**config.mk**
```make
export PLATFORM = ihp-sg13g2
export DESIGN_NAME = led_mode_sequencer
export DESIGN_NICKNAME = d
export VERILOG_FILES = /design/src/rtl/led_mode_sequencer_pkg.sv /design/src/rtl/led_mode_sequencer_button_debouncer.sv /design/src/rtl/led_mode_sequencer.sv
export SDC_FILE = /design/constraint.sdc
export NUM_CORES = 1
export LEC_CHECK = 0
export BUFFER_PORTS_ARGS = -buffer_cell sg13g2_buf_2
export CAP_MARGIN = 40
export CORE_ASPECT_RATIO = 0.7
export CORE_MARGIN = 20
export CORE_UTILIZATION = 30
export DETAILED_ROUTE_END_ITERATION = 10
export MAX_ROUTING_LAYER = Metal4
export SYNTH_ARGS = -nofsm -noshare
export SYNTH_HDL_FRONTEND = slang
export SYNTH_SLANG_ARGS = --single-unit
```
**constraint.sdc**
```tcl
create_clock -name clock -period 1.5 [get_ports clock]
set_input_delay 0.075 -clock clock [delete_from_list [all_inputs] [get_ports clock]]
set_output_delay 0.075 -clock clock [all_outputs]
set_load 0.02 [all_outputs]
```
**src/rtl/led_mode_sequencer_pkg.sv**
```systemverilog
// Shared constants for the LED mode sequencer.
// Mode encoding, per-mode seed patterns, LED width.
package led_mode_sequencer_pkg;

  localparam int LED_W = 8;

  typedef enum logic [1:0] {
    MODE_COUNT = 2'd0,
    MODE_SCAN  = 2'd1,
    MODE_BLINK = 2'd2,
    MODE_HOLD  = 2'd3
  } mode_e;

  typedef enum logic {
    DIR_LEFT  = 1'b0,
    DIR_RIGHT = 1'b1
  } dir_e;

  localparam logic [LED_W-1:0] INIT_COUNT = 8'h00;
  localparam logic [LED_W-1:0] INIT_SCAN  = 8'h01;
  localparam logic [LED_W-1:0] INIT_BLINK = 8'hFF;

  function automatic mode_e next_mode(input mode_e m);
    mode_e n;
    n = MODE_COUNT;
    unique case (m)
      MODE_COUNT: n = MODE_SCAN;
      MODE_SCAN:  n = MODE_BLINK;
      MODE_BLINK: n = MODE_HOLD;
      MODE_HOLD:  n = MODE_COUNT;
    endcase
    return n;
  endfunction

endpackage

```
**src/rtl/led_mode_sequencer_button_debouncer.sv**
```systemverilog
// Pushbutton conditioner: 2-flop sync, debounce, press pulse.
// Ports: clock, reset_n, button (active-low raw), press (1-cycle).
module button_debouncer #(
  parameter int DEBOUNCE_BITS = 16
) (
  input  logic clock,
  input  logic reset_n,
  input  logic button,
  output logic press
);

  localparam logic [DEBOUNCE_BITS-1:0] CNT_ONE =
    {{(DEBOUNCE_BITS-1){1'b0}}, 1'b1};

  logic                     sync1;
  logic                     sync2;
  logic                     level;
  logic [DEBOUNCE_BITS-1:0] cnt;

  always_ff @(posedge clock or negedge reset_n) begin
    if (!reset_n) begin
      sync1 <= 1'b1;
      sync2 <= 1'b1;
      level <= 1'b1;
      cnt   <= '0;
      press <= 1'b0;
    end else begin
      sync1 <= button;
      sync2 <= sync1;
      press <= 1'b0;
      if (sync2 != level) begin
        // all-ones here means this is the 2^N-th differing clock
        if (&cnt) begin
          level <= sync2;
          cnt   <= '0;
          press <= ~sync2;
        end else begin
          cnt <= cnt + CNT_ONE;
        end
      end else begin
        cnt <= '0;
      end
    end
  end

endmodule

```
**src/rtl/led_mode_sequencer.sv**
```systemverilog
// Button-driven LED pattern sequencer (COUNT/SCAN/BLINK/HOLD).
// Ports: clock, reset_n, button in; leds, mode, step out.
module led_mode_sequencer
  import led_mode_sequencer_pkg::*;
#(
  parameter int DEBOUNCE_BITS = 16,
  parameter int PRESCALE_BITS = 24
) (
  input  logic             clock,
  input  logic             reset_n,
  input  logic             button,
  output logic [LED_W-1:0] leds,
  output logic [1:0]       mode,
  output logic             step
);

  localparam logic [PRESCALE_BITS-1:0] PRE_ONE =
    {{(PRESCALE_BITS-1){1'b0}}, 1'b1};

  logic                     press;
  mode_e                    mode_q;
  dir_e                     dir;
  logic [LED_W-1:0]         pattern;
  logic [PRESCALE_BITS-1:0] pre;

  button_debouncer #(
    .DEBOUNCE_BITS(DEBOUNCE_BITS)
  ) u_btn (
    .clock  (clock),
    .reset_n(reset_n),
    .button (button),
    .press  (press)
  );

  assign step = &pre;
  assign mode = mode_q;

  always_ff @(posedge clock or negedge reset_n) begin
    if (!reset_n) begin
      mode_q  <= MODE_COUNT;
      dir     <= DIR_LEFT;
      pattern <= INIT_COUNT;
      pre     <= '0;
      leds    <= '1;
    end else begin
      leds <= ~pattern;
      if (press) begin
        // a press swallows any coincident step
        pre    <= '0;
        mode_q <= next_mode(mode_q);
        unique case (mode_q)
          MODE_COUNT: begin
            pattern <= INIT_SCAN;
            dir     <= DIR_LEFT;
          end
          MODE_SCAN:  pattern <= INIT_BLINK;
          MODE_BLINK: ;
          MODE_HOLD:  pattern <= INIT_COUNT;
        endcase
      end else begin
        pre <= pre + PRE_ONE;
        if (step) begin
          unique case (mode_q)
            MODE_COUNT: pattern <= pattern + 8'd1;
            MODE_SCAN: begin
              if (dir == DIR_LEFT) begin
                pattern <= pattern << 1;
                if (pattern == 8'h40) dir <= DIR_RIGHT;
              end else begin
                pattern <= pattern >> 1;
                if (pattern == 8'h02) dir <= DIR_LEFT;
              end
            end
            MODE_BLINK: pattern <= ~pattern;
            MODE_HOLD:  ;
          endcase
        end
      end
    end
  end

endmodule

```
# Yosys cells after proc, flatten, opt, wreduce, memory -nomap -nowiden
# Index checks and enable logic that the tools add are counted.
# op_classes
shifts,0
mux,18
n_bitwise,2
n_addsub,3
magnitude_cmp,0
n_div,0
n_eq_ne,8
n_mul,0
n_reduce_logical,9
# ops
cell,count
8-bit one-hot mux with 3 select lines,2
16-bit 2-to-1 mux,2
"24-bit by 1-bit adder with 24-bit output, second input constant",1
24-bit 2-to-1 mux,1
8-bit 2-to-1 mux,3
24-bit AND reduction,1
17-bit AND reduction,1
"16-bit by 1-bit adder with 16-bit output, second input constant",1
16-bit AND reduction,1
1-bit 2-to-1 mux,9
"8-bit by 1-bit adder with 8-bit output, second input constant",1
"8-bit by 2-bit == test with 1-bit output, second input constant",1
"8-bit by 7-bit == test with 1-bit output, second input constant",1
8-bit inverter,1
2-bit one-hot mux with 4 select lines,1
3-bit AND reduction,2
"2-bit == test, second input constant",2
"4-bit inequality test, second input constant",1
2-bit nonzero test,2
4-bit nonzero test,1
"2-bit by 1-bit == test with 1-bit output, second input constant",1
2-bit logical NOT,1
"2-bit inequality test, second input constant",1
1-bit inequality test,1
1-bit inverter,1
# totals
memories,0
output_inout_bits,11
latchBits,0
mem_bits_ro,0
ff_bits,63
ramBits,0
input_bits,3

# Longest topological paths before layout
# logic_depth
ltp_word,6
mapped_depth,7
ltp_nobuf,6

# Cells and area by module
# From an unflattened synthesis, not the netlist that was laid out.
# hier_totals
cells_unflattened,361
area_unflattened_um2,5934.5
# modules_own_cells
mod,area_each_um2,n_inst,cells_per_inst
led_mode_sequencer,4301.5,1,274
button_debouncer,1633.0,1,87

# Least setup slack after synthesis
# OpenSTA, ideal clock, no wires.
# synth_path
path_type,register to register
start,reg pre[11]
end,reg pattern[2]
stages_incl_launch_ff,7
path_slack_ps,185
arrival_time_ps,1177
setup_ps,139
path_cell_list,dfrbpq_1 -> nand4_1 -> nor4_2 -> nand2_1 -> inv_1 -> a221oi_1 -> a221oi_1
# synth_between
elab_chain_cells,3
# synth_lines
item,line_no,text
start: declaration,led_mode_sequencer.sv:24,logic [PRESCALE_BITS-1:0] pre;
start signal: assignment,led_mode_sequencer.sv:61,pre <= pre + PRE_ONE;
24-bit AND reduction,led_mode_sequencer.sv:35,assign step = &pre;
via step,led_mode_sequencer.sv:14,output logic step
2-bit nonzero test (no line),--,
3-bit AND reduction (no line),--,
end signal: assignment,led_mode_sequencer.sv:64,MODE_COUNT: pattern <= pattern + 8'd1;
end signal: assignment,led_mode_sequencer.sv:67,pattern <= pattern << 1;
end signal: assignment,led_mode_sequencer.sv:70,pattern <= pattern >> 1;
end: declaration,led_mode_sequencer.sv:23,logic [LED_W-1:0] pattern;
# The timed path passes the listed nets, and every way through them passes these cells.
# A chain may end at the register's enable or synchronous reset.

# Worst setup path after layout
# layout_path
start,reg pre[11]
end,out step
# layout_between
elab_chain_cells,1
# layout_lines
item,line_no
24-bit AND reduction,led_mode_sequencer.sv:35
end: declaration,led_mode_sequencer.sv:14
# Every way passes these cells.

==> results.toml <==
[pwr]
p_sw_w = 0.000625
swShare_pct = 13.9
power.leakage_nw = 791
p_comb_share_pct = 0.9
powerDensity_mw_per_mm2 = 645
clkPwrFrac_pct = 48.5
p_int_w = 0.00388
ir_drop_mv = 7.88
power_frac_seq_pct = 50.5

[yosys]
synth_area_per_cell_sq_um = 17.0
synth_area_leader_cell = "dfrbpq_1"
synth.cell_area_sq_mm = 0.00588
synth_warnings = 1
syn_inst = 345
synth_cell_types = 29
syn-num-nets = 348
synthTopCellsByArea = "dfrbpq_1 (53%), nor2_1 (6.4%), xor2_1 (5.9%)"
ys_ff_latch = 63
synth_top_area_share_pct = 52.5
yosysSeqAreaShare_pct = 52.5

[critical_path]
reg2reg_to = "pattern[3]"
crit_end = "step"
worst_ep_required_time_ns = 1.42
path_class = "flip-flop to primary output"
start_kind = "flip-flop"
endpoint_kind = "primary output"
crit_arrival_ns = 1.31
r2r_cells = 5
startpoint = "pre[11]"
timing.rr.start = "pre[11]"
crit_fanout = 5
r2r_slack_ns = 0.15

[detailed_routing]
drtPass1Iterations = 4
wl_per_cell_um = 23.4
dr_wl_metal4_um = 189
avgViaCountPerCell = 6.31
vias = 2537
wl_um = 9420
ant_nets = 0
wl_metal2_um = 4630
drt_iter0_drc = 132
drc_errors = 0
routed-wl-metal3_um = 4600

[grt]
grt_pass1_vias = 2631
grt_busiest_layer = "Metal2"
gr-usage-metal3_pct = 7.52
grt_pass1_wl_um = 15400
globalRoutemetal4Util_pct = 0.0561
grt_usage_pct = 5.78
grt_max_degree = 17
metal2_usage_pct = 9.23
grt_overflow = 0
antenna_found_initial = 0

[floorplan]
taps = 0
start_util_pct = 31.0
rows = 30
die_h_um = 157
io_pins = 14
die-area_sq_mm = 0.0326
die_w_um = 207
core_sq_mm = 0.0189

[status]
violations = "fanout limit"
status = "finished with violations"

[hold_path]
worstHoldPathType = "flip-flop to flip-flop"

[layout]
fin_util_pct = 36.9
layout_common_cells = "dfrbpq_1 (63), nor2_1 (52), buf_1 (37)"
final_common_cell = "dfrbpq_1"
drive_gt1_share_pct = 9.45
nets = 406
syn_to_final_growth_pct = 18.8
num_antenna_cells = 0

[sta]
drv_fanout = 1
hold_viol = 0
setup_slack_ns = 0.120
fin_crit_ns = 1.38
max_freq_ghz = 0.725
drv_slew = 0
setup_viol_count_final = 0
slew_headroom_pct = 87.5
worst_pin_slew_ns = 0.313
fin_hold_ws_ns = 0.193
rsz0062_at_grt = "true"
timing.final.crit_share_pct = 92.0
fin_worst_skew_ns = 0.00380

[flow_run]
drv_cap = 0

[clock_tree]
ctsLongestPathBuffers = 2
clock_latency_ns = 0.29
cts_root_buf = "buf_8"
numCtsBuffers = 17
clkTransAtPathRegs_ns = 0.03
cts_tree = "built"
htreeDepth = 4
clock-sinks = 63

[placement]
dp_hpwl_um = 6800
dp_worst_setup_slack_ns = 0.0845
io_buffers = 13
gp_congestion = 0.578
-- synthesized netlist by cell type --
cell type,instances
xnor2_1,18
or3_1,4
nor2b_1,2
buf_1,16
a22oi_1,3
nand3b_1,1
dfrbpq_1,63
a21oi_1,11
a221oi_1,7
nand2b_1,4
or2_1,1
or4_1,2
and3_1,4
o21ai_1,22
nand3_1,19
xor2_1,24
nor2_2,1
mux2_1,8
and2_1,10
nand2_1,21
nand4_1,14
a21o_1,2
nor3_1,5
a21oi_2,1
and4_1,3
nor4_2,2
nor4_1,3
nor2_1,52
inv_1,22
-- metrics by stage --
step / cells / TNS (ns) / total power (W) / instance area [sq um]
after CTS: 400 / 0 / 0.00454 / 6950
after global placement: 379 / 0 / 0.00233 / 6150
final: 402 / 0 / 0.00450 / 6990
after global routing: 402 / -0.0110 / 0.00461 / 6990
after detailed placement: 379 / 0 / 0.00234 / 6150
after floorplan: 345 / 0 / 0.00230 / 5880
-- area by class of cell --
type / count / area [sq um]
Clock buffer: 17 / 749
Clock inverter: 1 / 5.44
Fill cell: 1175 / 12000
Inverter: 22 / 122
Multi-Input combinational cell: 244 / 2560
Sequential cell: 63 / 3090
Timing Repair Buffer: 55 / 466
-- registers in the layout (all words and copies together), names as in the netlist --
signal / count
pre: 24
u_btn.cnt: 16
leds: 8
pattern: 8
mode: 2
dir: 1
u_btn.level: 1
u_btn.press: 1
u_btn.sync1: 1
u_btn.sync2: 1
-- worst min path at each step --
stage	start	end	slack (ns)	cells past startpoint
2_1_floorplan	button	u_btn.sync1	0.13	1
3_3_place_gp	u_btn.sync1	u_btn.sync2	0.19	0
3_5_place_dp	u_btn.sync1	u_btn.sync2	0.19	0
4_1_cts	u_btn.sync1	u_btn.sync2	0.19	0
5_1_grt	u_btn.sync1	u_btn.sync2	0.20	0
6_report	u_btn.sync1	u_btn.sync2	0.19	0
-- logic make-up (layout without fill, tap and decap cells) --
kind of cell,Yosys count,after routing,synth area share [%]
and+or+nand+nor,148,148,22.6
buffers and inverters,38,95,4.01
DFF,63,63,52.5
AOI/OAI and AO/OA,46,46,8.05
muxes,8,8,2.47
xor gates and xnor gates,42,42,10.4
-- metal layers --
layer   part of all wire, %  up-vias
Metal5                    0        -
Metal4                  2.0        0
Metal3                   49       33
Metal2                   49     1170
Metal1                    -     1334
-- timing repair --
| action | CTS | global route |
|---|---|---|
| pin swaps | 0 | 2 |
| setup buffers | 1 | 2 |
| hold buffers | 2 | 0 |
| endpoints found under the setup margin | 1 | 4 |
| gates resized for setup | 0 | 1 |
| endpoints found under the hold margin | 3 | 0 |
-- critical path, cell delays in order, from the launching register on --
cell	delay, ns
dfrbpq_1	0.23
nand4_1	0.18
nor4_2	0.23
nand2_1	0.16
inv_2	0.09
buf_2	0.12
-- power by group through the flow --
stage	logic [W]	clock network (W)	registers, W
after floorplan	0.00000853	0	0.00230
after global placement	0.0000392	0	0.00230
after detailed placement	0.0000400	0	0.00230
after CTS	0.0000435	0.00222	0.00228
after global routing	0.0000475	0.00229	0.00228
final	0.0000421	0.00219	0.00228
Note: power is estimated with default switching activity, not from simulation.
